`config.mk`:
```
export PLATFORM = asap7
export DESIGN_NAME = tx_link_scheduler
export DESIGN_NICKNAME = d
export VERILOG_FILES = /design/src/rtl/tx_link_scheduler.sv
export SDC_FILE = /design/constraint.sdc
export NUM_CORES = 1
export LEC_CHECK = 0
export ABC_AREA = 1
export BUFFER_PORTS_ARGS = -buffer_cell BUFx2_ASAP7_75t_R
export CAP_MARGIN = 20
export CORE_UTILIZATION = 40
export CORNER = TC
export CTS_CLUSTER_SIZE = 8
export DETAILED_ROUTE_END_ITERATION = 8
export PLACE_DENSITY = 0.66
export SLEW_MARGIN = 20
export SYNTH_ARGS = -nofsm -noshare
export SYNTH_HDL_FRONTEND = slang
export SYNTH_SLANG_ARGS = --single-unit
```
`constraint.sdc`:
```
# times in ps, capacitances in fF
create_clock -name clk_bit -period 340 [get_ports clk_bit]
set_clock_uncertainty 5 [all_clocks]
set_input_delay 17 -clock clk_bit [delete_from_list [all_inputs] [get_ports clk_bit]]
set_output_delay 17 -clock clk_bit [all_outputs]
set_load 1 [all_outputs]
```
`src/rtl/tx_link_scheduler.sv`:
```
// tx_link_scheduler: runs PRBS link training on the 8b/10b transmitter, then arbitrates
// control bytes and packetised data bytes into the transmitter through one holding register.
module tx_link_scheduler #(
   parameter int TRAIN_CYCLES = 1024,
   parameter int CNT_W        = 16
) (
   input  logic             clk_bit,
   input  logic             rst_n,
   input  logic [7:0]       ctrl_data,
   input  logic             ctrl_valid,
   output logic             ctrl_pop,
   input  logic [7:0]       data_data,
   input  logic             data_valid,
   input  logic             data_last,
   output logic             data_pop,
   input  logic             retrain,
   output logic [7:0]       tx_d_in,
   output logic             tx_d_in_valid,
   output logic             tx_prbs_on,
   input  logic             tx_read_enable,
   input  logic             tx_idle,
   output logic             training,
   output logic [CNT_W-1:0] ctrl_sent,
   output logic [CNT_W-1:0] data_sent
);

   typedef enum logic {ST_TRAIN, ST_RUN} state_t;
   typedef enum logic {SRC_CTRL, SRC_DATA} src_t;

   localparam logic [CNT_W-1:0] TRAIN_LAST = CNT_W'(TRAIN_CYCLES - 1);
   localparam logic [CNT_W-1:0] CNT_ONE    = CNT_W'(1);

   state_t           state_q, state_d;
   logic [CNT_W-1:0] train_cnt_q, train_cnt_d;
   logic [7:0]       hold_data_q, hold_data_d;
   logic             hold_valid_q, hold_valid_d;
   src_t             hold_src_q, hold_src_d;
   src_t             last_grant_q, last_grant_d;
   logic             pkt_lock_q, pkt_lock_d;
   logic             retrain_pend_q, retrain_pend_d;
   logic             ctrl_pop_d, data_pop_d;
   logic [CNT_W-1:0] ctrl_sent_d, data_sent_d;
   logic             can_pick, grant_ctrl, grant_data, enter_train;

   // The transmitter's idle indication carries no scheduling information.
   logic unused_tx_idle;
   assign unused_tx_idle = tx_idle;

   assign tx_d_in       = hold_data_q;
   assign tx_d_in_valid = hold_valid_q;
   assign training      = tx_prbs_on;

   // NOTE: every signal gets its default first so no path through this block can infer a latch.
   always_comb begin
      state_d        = state_q;
      train_cnt_d    = train_cnt_q;
      hold_data_d    = hold_data_q;
      hold_valid_d   = hold_valid_q;
      hold_src_d     = hold_src_q;
      last_grant_d   = last_grant_q;
      pkt_lock_d     = pkt_lock_q;
      retrain_pend_d = retrain_pend_q | retrain;
      ctrl_pop_d     = 1'b0;
      data_pop_d     = 1'b0;
      ctrl_sent_d    = ctrl_sent;
      data_sent_d    = data_sent;
      grant_ctrl     = 1'b0;
      grant_data     = 1'b0;
      enter_train    = 1'b0;

      // A pop issued last cycle must reach the source before the next pick.
      can_pick = (state_q == ST_RUN) && !hold_valid_q && !ctrl_pop && !data_pop;

      if (state_q == ST_TRAIN) begin
         if (train_cnt_q == TRAIN_LAST) begin
            state_d     = ST_RUN;
            train_cnt_d = '0;
         end else begin
            train_cnt_d = train_cnt_q + CNT_ONE;
         end
      end else if (can_pick) begin
         if (pkt_lock_q) begin
            grant_data = data_valid;
         end else if (retrain_pend_q) begin
            enter_train = 1'b1;
         end else if (ctrl_valid && data_valid) begin
            grant_ctrl = (last_grant_q == SRC_DATA);
            grant_data = (last_grant_q == SRC_CTRL);
         end else begin
            grant_ctrl = ctrl_valid;
            grant_data = data_valid;
         end
      end

      if (enter_train) begin
         state_d        = ST_TRAIN;
         train_cnt_d    = '0;
         retrain_pend_d = retrain;
      end

      if (hold_valid_q && tx_read_enable) begin
         hold_valid_d = 1'b0;
         if (hold_src_q == SRC_CTRL) ctrl_sent_d = ctrl_sent + CNT_ONE;
         else                        data_sent_d = data_sent + CNT_ONE;
      end

      if (grant_ctrl) begin
         hold_data_d  = ctrl_data;
         hold_valid_d = 1'b1;
         hold_src_d   = SRC_CTRL;
         last_grant_d = SRC_CTRL;
         ctrl_pop_d   = 1'b1;
      end

      if (grant_data) begin
         hold_data_d  = data_data;
         hold_valid_d = 1'b1;
         hold_src_d   = SRC_DATA;
         last_grant_d = SRC_DATA;
         pkt_lock_d   = !data_last;
         data_pop_d   = 1'b1;
      end
   end

   // NOTE: sequential state uses non-blocking assignments so every register samples pre-edge values.
   always_ff @(posedge clk_bit or negedge rst_n) begin
      if (!rst_n) begin
         state_q        <= ST_TRAIN;
         train_cnt_q    <= '0;
         hold_data_q    <= '0;
         hold_valid_q   <= 1'b0;
         hold_src_q     <= SRC_CTRL;
         last_grant_q   <= SRC_DATA;
         pkt_lock_q     <= 1'b0;
         retrain_pend_q <= 1'b0;
         ctrl_pop       <= 1'b0;
         data_pop       <= 1'b0;
         tx_prbs_on     <= 1'b1;
         ctrl_sent      <= '0;
         data_sent      <= '0;
      end else begin
         state_q        <= state_d;
         train_cnt_q    <= train_cnt_d;
         hold_data_q    <= hold_data_d;
         hold_valid_q   <= hold_valid_d;
         hold_src_q     <= hold_src_d;
         last_grant_q   <= last_grant_d;
         pkt_lock_q     <= pkt_lock_d;
         retrain_pend_q <= retrain_pend_d;
         ctrl_pop       <= ctrl_pop_d;
         data_pop       <= data_pop_d;
         tx_prbs_on     <= (state_d == ST_TRAIN);
         ctrl_sent      <= ctrl_sent_d;
         data_sent      <= data_sent_d;
      end
   end

endmodule

```
==> results of run 1 <==
metrics by stage:
stage,util [%],area [sq um]
after floorplan,-,61.3
after global placement,47.4,67.9
after detailed placement,47.4,67.9
after CTS,51.3,73.4
after global routing,51.5,73.6
final,51.5,73.6
worst reg2reg max path, delay by kind of cell, from the launching register on:
family	cells	stage delay, ps
AND/OR/NAND/NOR	4	115
AO/OA/AOI/OAI	1	13
flip-flops	1	84
buffers and inverters	3	79
power groups by stage:
stage / clock, mW / combinational, mW / sequential, mW
2_1_floorplan: 0 / 0.00905 / 0.154
3_3_place_gp: 0 / 0.0208 / 0.154
3_5_place_dp: 0 / 0.0210 / 0.154
4_1_cts: 0.184 / 0.0279 / 0.149
5_1_grt: 0.192 / 0.0305 / 0.149
6_report: 0.180 / 0.0284 / 0.149
synthesized netlist by cell type (2+ instances only):
library cell	number	area (sq um)
NAND3x1	12	1.92
XOR2x2	20	3.21
AOI21x1	22	2.57
BUFx12f	4	1.05
AND3x1	8	0.700
AO21x1	9	0.787
BUFx3	2	0.175
NAND2x1	55	4.81
INVx4	2	0.175
OR3x1	2	0.175
NOR2x2	4	0.583
AND2x2	14	1.22
OA21x2	7	0.714
NOR2x1	71	6.21
NAND2x2	5	0.729
DFFASRHQNx1	65	24.6
NAND3x2	3	0.875
INVx1	61	2.67
OAI21x1	25	2.92
NOR3x1	10	1.60
flip-flops by register name, summed over array words and instances (netlist names):
name            cells
ctrl_pop            1
ctrl_sent          16
data_pop            1
data_sent          16
hold_src_q          1
last_grant_q        1
pkt_lock_q          1
retrain_pend_q      1
state_q             1
train_cnt_q        16
training            1
tx_d_in             8
tx_d_in_valid       1
cells by family after synthesis:
logic type                Yosys count  share of synthesized area [%]
and+or+nand+nor                   185                           32.4
buffers and inverters              73                           7.75
DFF                                65                           42.1
AOI/OAI and AO/OA                  64                           12.2
xor gates and xnor gates           20                           5.48
other                               1                         0.0748
worst min-delay path by stage:
stage	startpoint	cells after the start	slack [ps]	endpoint
finish	ctrl_data[6]	5	4	tx_d_in[6]
global route	ctrl_data[6]	5	0.9	tx_d_in[6]
CTS	ctrl_data[4]	5	0.07	tx_d_in[4]
detailed placement	retrain	2	35	retrain_pend_q
global placement	retrain	2	35	retrain_pend_q
floorplan	rst_n	0	-15	last_grant_q
layer usage:
layer  vias to the layer above  wire (microns)
M1                        1571               -
M2                        2118             379
M3                         157             528
M4                          49              83
M5                           0              38
M6                           0               0
M7                           -               0
cell type report:
type                       count  area (sq um)
sequential                    65          24.6
tie                           65          2.84
fill                         777          69.4
multi-input combinational    269          29.3
clock buffer                  12          1.53
timing repair buffer         126          9.33
inverter                      65          3.09
tap                           88          2.57
clock inverter                 4         0.379
repair_timing:
item,in CTS,in global routing
setup endpoints to repair,0,0
hold buffers,50,3
hold endpoints to repair,44,3
==> results.yml, run 1 <==
placed_design:
  gp_congestion: 0.536
  dp_slack_ps: 49.7
  dp.cells: 625
  io_buffer_count: 67
  dp_hpwl_microns: 744
worst_setup_path:
  cp_data_arrival_time_ps: 353
  crit_path_max_fanout: 13
  critical_path_buf_inv_count: 3
  cp-startpoint: "tx_d_in_valid"
  crit_slowest_cell: "DFFASRHQNx1"
  worstSetupPathType: "register to register"
  path_cells: "NAND2x2 -> NOR2x2 -> NAND3x2 -> BUFx6f -> NOR2x1 -> BUFx2 -> OAI21x1 -> BUFx2"
  critPathMaxStageDelay_ps: 84
  cp_common_cell: "BUFx2"
  crit_end: "tx_d_in[7]"
  path_depth: 8
  r2r-end: "tx_d_in[7]"
  critPathTopFamily: "simple AND/OR/NAND/NOR gates"
  cp-start-kind: "register"
  required_ps: 381
  end_kind: "register"
  rrSetupSlack_ps: 28
  reg2regPathDepth: 8
  rr_startpoint: "tx_d_in_valid"
logic_synthesis:
  syn_area_sq_um: 58.5
  synth-seq-cells: 65
  avgSynthCellArea_sq_um: 0.143
  ys_async_sr_fraction_pct: 100
  yosysSeqAreaShare_pct: 42.1
  synthFlopType: "DFFASRHQNx1"
  yosys_warnings: 1
  yosysUniqueCellTypes: 27
  synthCells: 408
global_route:
  grt_max_degree: 33
  grt_pass1_wl_microns: 1760
  grt_use_total_pct: 6.97
  grt_pass1_vias: 3838
  grt-ovfl-total: 0
  top_usage_layer: "M2"
  grt.m2_usage_pct: 14.4
  m4_usage_pct: 2.57
  grt_use_m3_pct: 14.3
sta:
  fmax_ghz: 3.20
  period_share_pct: 91.8
  hold_viol_final: 0
  finalSetupTns_ps: 0
  slew_viol_final: 0
  slew_headroom_pct: 51.1
  setup_slack_ps: 28.0
  hold_slack_ps: 3.93
  rsz0062_at_grt: "false"
  setup_viol: 0
  worst_pin_slew_ps: 157
  finalCriticalPeriod_ps: 312
clock_network:
  htreeDepth: 3
  clock_latency_ps: 65
  cts_setup_buffers: 0
  cts.sinks: 65
  cts_max_path_buffers: 2
  cts_root_buffer: "BUFx4"
  path_clk_slew_ps: 22
  cts_tree: "done"
  ctsResizeCount: 0
  cts_buffers: 9
floorplanning:
  io_pins: 69
  die_w_microns: 14.1
  die-area_sq_um: 199
  fp-row-count: 44
  start_util_pct: 40.9
  die_h_microns: 14.1
  core-area_sq_um: 143
power:
  power_mw: 0.357
  vdd_drop_max_uv: 2110
  combPwrFrac_pct: 8.0
  p_clk_share_pct: 50.3
  power_density_mw_per_mm2: 4850
  internal-power_mw: 0.250
  p_sw_mw: 0.107
  p_leak_nw: 62.0
  sw_frac_of_total_pct: 29.9
  seq_power_share_pct: 41.7
layout:
  antenna_cells: 0
  nNetsFinal: 625
  final_cell_mix: "120 x BUFx2, 71 x NOR2x1, 65 x DFFASRHQNx1, 65 x TIEHIx1, 61 x INVx1"
  area_growth_pct: 25.9
  drive_gt1_share_pct: 33.0
  final_common_cell: "BUFx2"
  stdcell_count: 694
route:
  drt-initial-drc-count: 62
  drt-total-wl_microns: 1030
  routed_via_density: 5.61
  wire_per_inst_microns: 1.48
  ant_nets: 0
  first_pass_iters: 3
  vias: 3895
  drcViolationCount: 0
job:
  max_cap_viol_count: 0
status:
  status: "completed"
worst_hold_path:
  hold_class: "primary input to register"
Note: power is estimated with default switching activity, not from simulation.
==> inputs of run 2 (changes only) <==
--- a/config.mk
+++ b/config.mk
@@ -12,7 +12,7 @@
 export CORNER = TC
 export CTS_CLUSTER_SIZE = 8
 export DETAILED_ROUTE_END_ITERATION = 8
-export PLACE_DENSITY = 0.66
+export PLACE_DENSITY = 0.65
 export SLEW_MARGIN = 20
 export SYNTH_ARGS = -nofsm -noshare
 export SYNTH_HDL_FRONTEND = slang
==> run 2 against run 1 <==
- combinational power is 2% lower
- sequential cell count unchanged
- worst setup slack better by 10 ps
- critical path depth shrank 1
- core utilization shrank 0.83 points
- register-to-register slack improved by 10 ps
- via count up 0.39%
- largest cell class unchanged
- first-iteration DRC count increased by 35%
- die area unchanged
==> results.yml, run 2 (same netlist as run 1, synthesis figures left out) <==
power:
  power_density_mw_per_mm2: 4480
  p_clk_share_pct: 45.6
  combPwrFrac_pct: 8.5
  internal-power_mw: 0.228
  p_sw_mw: 0.0971
  vdd_drop_max_uv: 1490
  p_leak_nw: 60.2
  sw_frac_of_total_pct: 29.9
  seq_power_share_pct: 45.8
floorplanning:
  die-area_sq_um: 199
  core-area_sq_um: 143
  io_pins: 69
  die_w_microns: 14.1
  start_util_pct: 40.9
  die_h_microns: 14.1
  fp-row-count: 44
sta:
  finalSetupTns_ps: 0
  hold_slack_ps: 5.13
  slew_headroom_pct: 56.2
  setup_slack_ps: 37.9
  setup_viol: 0
  fmax_ghz: 3.31
  hold_viol_final: 0
  rsz0062_at_grt: "false"
  slew_viol_final: 0
  worst_pin_slew_ps: 140
  period_share_pct: 88.9
  finalCriticalPeriod_ps: 302
clock_network:
  cts_buffers: 9
  cts_tree: "done"
  cts.sinks: 65
  ctsResizeCount: 0
  htreeDepth: 3
  path_clk_slew_ps: 21
  clock_latency_ps: 62
  cts_max_path_buffers: 2
  cts_root_buffer: "BUFx4"
global_route:
  grt_pass1_wl_microns: 1670
  grt_use_total_pct: 6.69
  grt_pass1_vias: 3752
  grt_max_degree: 37
  grt-ovfl-total: 0
layout:
  final_common_cell: "BUFx2"
  nNetsFinal: 614
  top_regs: "ctrl_sent x16, data_sent x16, train_cnt_q x16"
  final_core_util_pct: 50.7
  antenna_cells: 0
  stdcell_count: 682
  final_cell_mix: "113 x BUFx2, 71 x NOR2x1, 65 x DFFASRHQNx1, 65 x TIEHIx1, 61 x INVx1"
  area_growth_pct: 23.9
  drive_gt1_share_pct: 31.6
route:
  drt-total-wl_microns: 1020
  drt-initial-drc-count: 84
  routed_via_density: 5.73
  drcViolationCount: 0
  first_pass_iters: 2
  vias: 3910
  ant_nets: 0
  wire_per_inst_microns: 1.49
worst_hold_path:
  hold_class: "primary input to register"
placed_design:
  dp_hpwl_microns: 746
  dp_slack_ps: 43.3
  gp_congestion: 0.541
  io_buffer_count: 67
  dp.cells: 624
status:
  status: "completed"
worst_setup_path:
  cp-start-kind: "register"
  required_ps: 380
  end_kind: "register"
  path_cells: "NAND2x2 -> NOR2x2 -> NAND3x2 -> BUFx6f -> NOR2x1 -> OAI21x1 -> BUFx2"
  cp_data_arrival_time_ps: 342
  critPathMaxStageDelay_ps: 84
  crit_path_max_fanout: 11
  crit_slowest_cell: "DFFASRHQNx1"
  worstSetupPathType: "register to register"
job:
  max_cap_viol_count: 0
## run 2: path summary, 6_finish.rpt
check / from / endpoint / slack (ps) / depth (start not counted)
setup reg to reg: tx_d_in_valid / tx_d_in[3] / 38 / 7
setup / recovery: tx_d_in_valid / tx_d_in[3] / 38 / 7
hold reg to reg: train_cnt_q[5] / train_cnt_q[5] / 55 / 1
max in group asynchronous: rst_n / train_cnt_q[14] / 256 / 5
hold / removal: ctrl_data[1] / tx_d_in[1] / 5 / 5
min in group asynchronous: rst_n / last_grant_q / 17 / 5
## run 2: what timing repair did
| action | in CTS | in global routing |
|---|---|---|
| endpoints found under the setup margin | 0 | 0 |
| setup buffers | 0 | 0 |
| endpoints found under the hold margin | 40 | 0 |
| hold buffers | 43 | 0 |
## run 2: power groups by stage
| stage | clock network (mW) | registers, mW | logic, mW |
|---|---|---|---|
| detailed placement | 0 | 0.154 | 0.0210 |
| floorplan | 0 | 0.154 | 0.00905 |
| global placement | 0 | 0.154 | 0.0208 |
| finish | 0.148 | 0.149 | 0.0277 |
| global route | 0.158 | 0.149 | 0.0295 |
| CTS | 0.151 | 0.149 | 0.0277 |
## run 2: cell type report
| cell class | count | area [sq um] |
|---|---|---|
| Fill cell | 770 | 70.6 |
| Multi-Input combinational cell | 269 | 29.3 |
| Sequential cell | 65 | 24.6 |
| Timing Repair Buffer | 115 | 8.57 |
| Inverter | 65 | 3.09 |
| Tie cell | 65 | 2.84 |
| Tap cell | 88 | 2.57 |
| Clock buffer | 13 | 1.31 |
| Clock inverter | 2 | 0.175 |
## run 2: through the flow
stage,cell area (sq um),power (mW)
2_1_floorplan,61.3,0.163
3_3_place_gp,67.8,0.174
4_1_cts,72.5,0.328
3_5_place_dp,67.8,0.175
6_report,72.5,0.325
5_1_grt,72.5,0.337
## run 2: critical path: cells and delay by family, from the launching register on
kind                   cells  cell delay [ps]
AOI/OAI and AO/OA          1               13
buffers and inverters      2               58
DFF                        1               84
and+or+nand+nor            4              117
## run 2: routing by layer
layer	vias up	global-route usage, %	wire length (microns)
M1	1548	-	-
M2	2175	13.9	391
M3	139	13.8	524
M4	48	2.14	66
M5	0	2.81	36
M6	0	0	0
M7	-	0	0
==> inputs of run 3 (changes only) <==
--- a/config.mk
+++ b/config.mk
@@ -13,6 +13,7 @@
 export CTS_CLUSTER_SIZE = 8
 export DETAILED_ROUTE_END_ITERATION = 8
 export PLACE_DENSITY = 0.65
+export REMOVE_ABC_BUFFERS = 1
 export SLEW_MARGIN = 20
 export SYNTH_ARGS = -nofsm -noshare
 export SYNTH_HDL_FRONTEND = slang
==> run 3 against run 2 <==
- design area up 0.18%
- worst setup slack got worse by 5.1 ps
- count of clock-buffer cells in the layout is the same
- combinational power shrank 2%
- hold slack worse by 2.5 ps
- non-clock buffer count decreased by 2
- via count is 2.3% lower
==> results.yml, run 3 (same netlist as run 1, synthesis figures left out) <==
worst_hold_path:
  hold_class: "primary input to async pin"
clock_network:
  ctsResizeCount: 0
  cts.sinks: 65
  cts_setup_buffers: 0
  cts_hold_buf: 41
  path_clk_slew_ps: 22
  cts_max_path_buffers: 2
  clock_latency_ps: 62
  cts_tree: "done"
  cts_root_buffer: "BUFx4"
  htreeDepth: 3
  cts_buffers: 9
global_route:
  grt_max_degree: 30
  grt_pass1_vias: 3788
  grt-ovfl-total: 0
  grt_use_total_pct: 6.62
  grt_pass1_wl_microns: 1700
worst_setup_path:
  cp-start-kind: "register"
  worstSetupPathType: "register to register"
  rr_startpoint: "state_q"
  end_kind: "register"
  required_ps: 382
  crit_path_max_fanout: 13
  cp-startpoint: "state_q"
  cp_data_arrival_time_ps: 349
floorplanning:
  io_pins: 69
  die-area_sq_um: 199
  die_h_microns: 14.1
  core-area_sq_um: 143
  start_util_pct: 40.9
  fp-row-count: 44
  die_w_microns: 14.1
job:
  max_cap_viol_count: 0
layout:
  drive_gt1_share_pct: 31.5
  area_growth_pct: 24.1
  antenna_cells: 0
  final_core_util_pct: 50.7
  final_common_cell: "BUFx2"
  top_regs: "ctrl_sent x16, data_sent x16, train_cnt_q x16"
  nNetsFinal: 612
  final_cell_mix: "109 x BUFx2, 71 x NOR2x1, 65 x DFFASRHQNx1, 65 x TIEHIx1, 61 x INVx1"
  stdcell_count: 681
sta:
  slew_viol_final: 0
  slew_headroom_pct: 57.4
  worst_pin_slew_ps: 136
  hold_viol_final: 0
  setup_viol: 0
  finalSetupTns_ps: 0
  fmax_ghz: 3.26
  rsz0062_at_grt: "false"
  period_share_pct: 90.3
  finalCriticalPeriod_ps: 307
route:
  drt-initial-drc-count: 65
  drt-total-wl_microns: 992
  drcViolationCount: 0
  wire_per_inst_microns: 1.46
  ant_nets: 0
  routed_via_density: 5.61
  vias: 3820
  first_pass_iters: 3
placed_design:
  io_buffer_count: 67
  dp_hpwl_microns: 755
  dp.cells: 624
  gp_congestion: 0.535
power:
  p_leak_nw: 60.4
  power_density_mw_per_mm2: 4790
  vdd_drop_max_uv: 1530
status:
  status: "completed"
## run 3: final timing paths
kind / endpoint / slack, ps / cells after the start
worst max-delay path: tx_d_in[0] / 33 / 8
worst min register to register: train_cnt_q[9] / 54 / 1
min in group clk_bit: tx_d_in[1] / 5 / 5
max in group asynchronous: last_grant_q / 276 / 4
worst min-delay path: train_cnt_q[15] / 3 / 4
worst max register to register: tx_d_in[0] / 33 / 8
## run 3: metrics by stage
step | hold slack, ps | setup slack (ps) | power [mW] | instance area [sq um]
2_1_floorplan | -14.7 | 31.1 | 0.163 | 59.8
6_report | 2.66 | 32.8 | 0.348 | 72.6
3_5_place_dp | 24.3 | 43.4 | 0.174 | 67.8
5_1_grt | 0.345 | 21.4 | 0.362 | 72.6
4_1_cts | 2.47 | 33.6 | 0.352 | 72.6
3_3_place_gp | 24.3 | 46.6 | 0.174 | 67.8
## run 3: metal layers
layer  vias up  GRT usage (%)  part of all wire, %  routed length, microns
M6           0              0                    0                       0
M1        1545              -                    -                       -
M3         166           12.7                   48                     480
M5           0           2.15                  2.7                      27
M4          31           3.12                   10                     100
M7           -              0                    0                       0
M2        2078           14.5                   39                     384
## run 3: power breakdown
group	switching [mW]	internal (mW)	leakage, nW	total [mW]
Combinational	0.0161	0.0109	47.5	0.0271
Clock	0.0833	0.0887	2.28	0.172
Sequential	0.00125	0.148	10.6	0.149
## run 3: critical path: stages (launching register included)
cell and delay (ps):
DFFASRHQNx1 82, INVx8 15, NAND2x2 18, NOR2x2 24, NAND3x2 53, BUFx6f 39
NOR2x1 15, OAI21x1 15, BUFx2 20
## run 3: cell type report
| class | count | area [sq um] |
|---|---|---|
| fillers | 781 | 70.5 |
| multi-input cells | 269 | 29.3 |
| flip-flops and latches | 65 | 24.6 |
| repair buffers | 113 | 8.37 |
| inverters | 65 | 3.09 |
| tie cells | 65 | 2.84 |
| well taps | 88 | 2.57 |
| clock buffers | 13 | 1.57 |
| clock inverters | 3 | 0.248 |
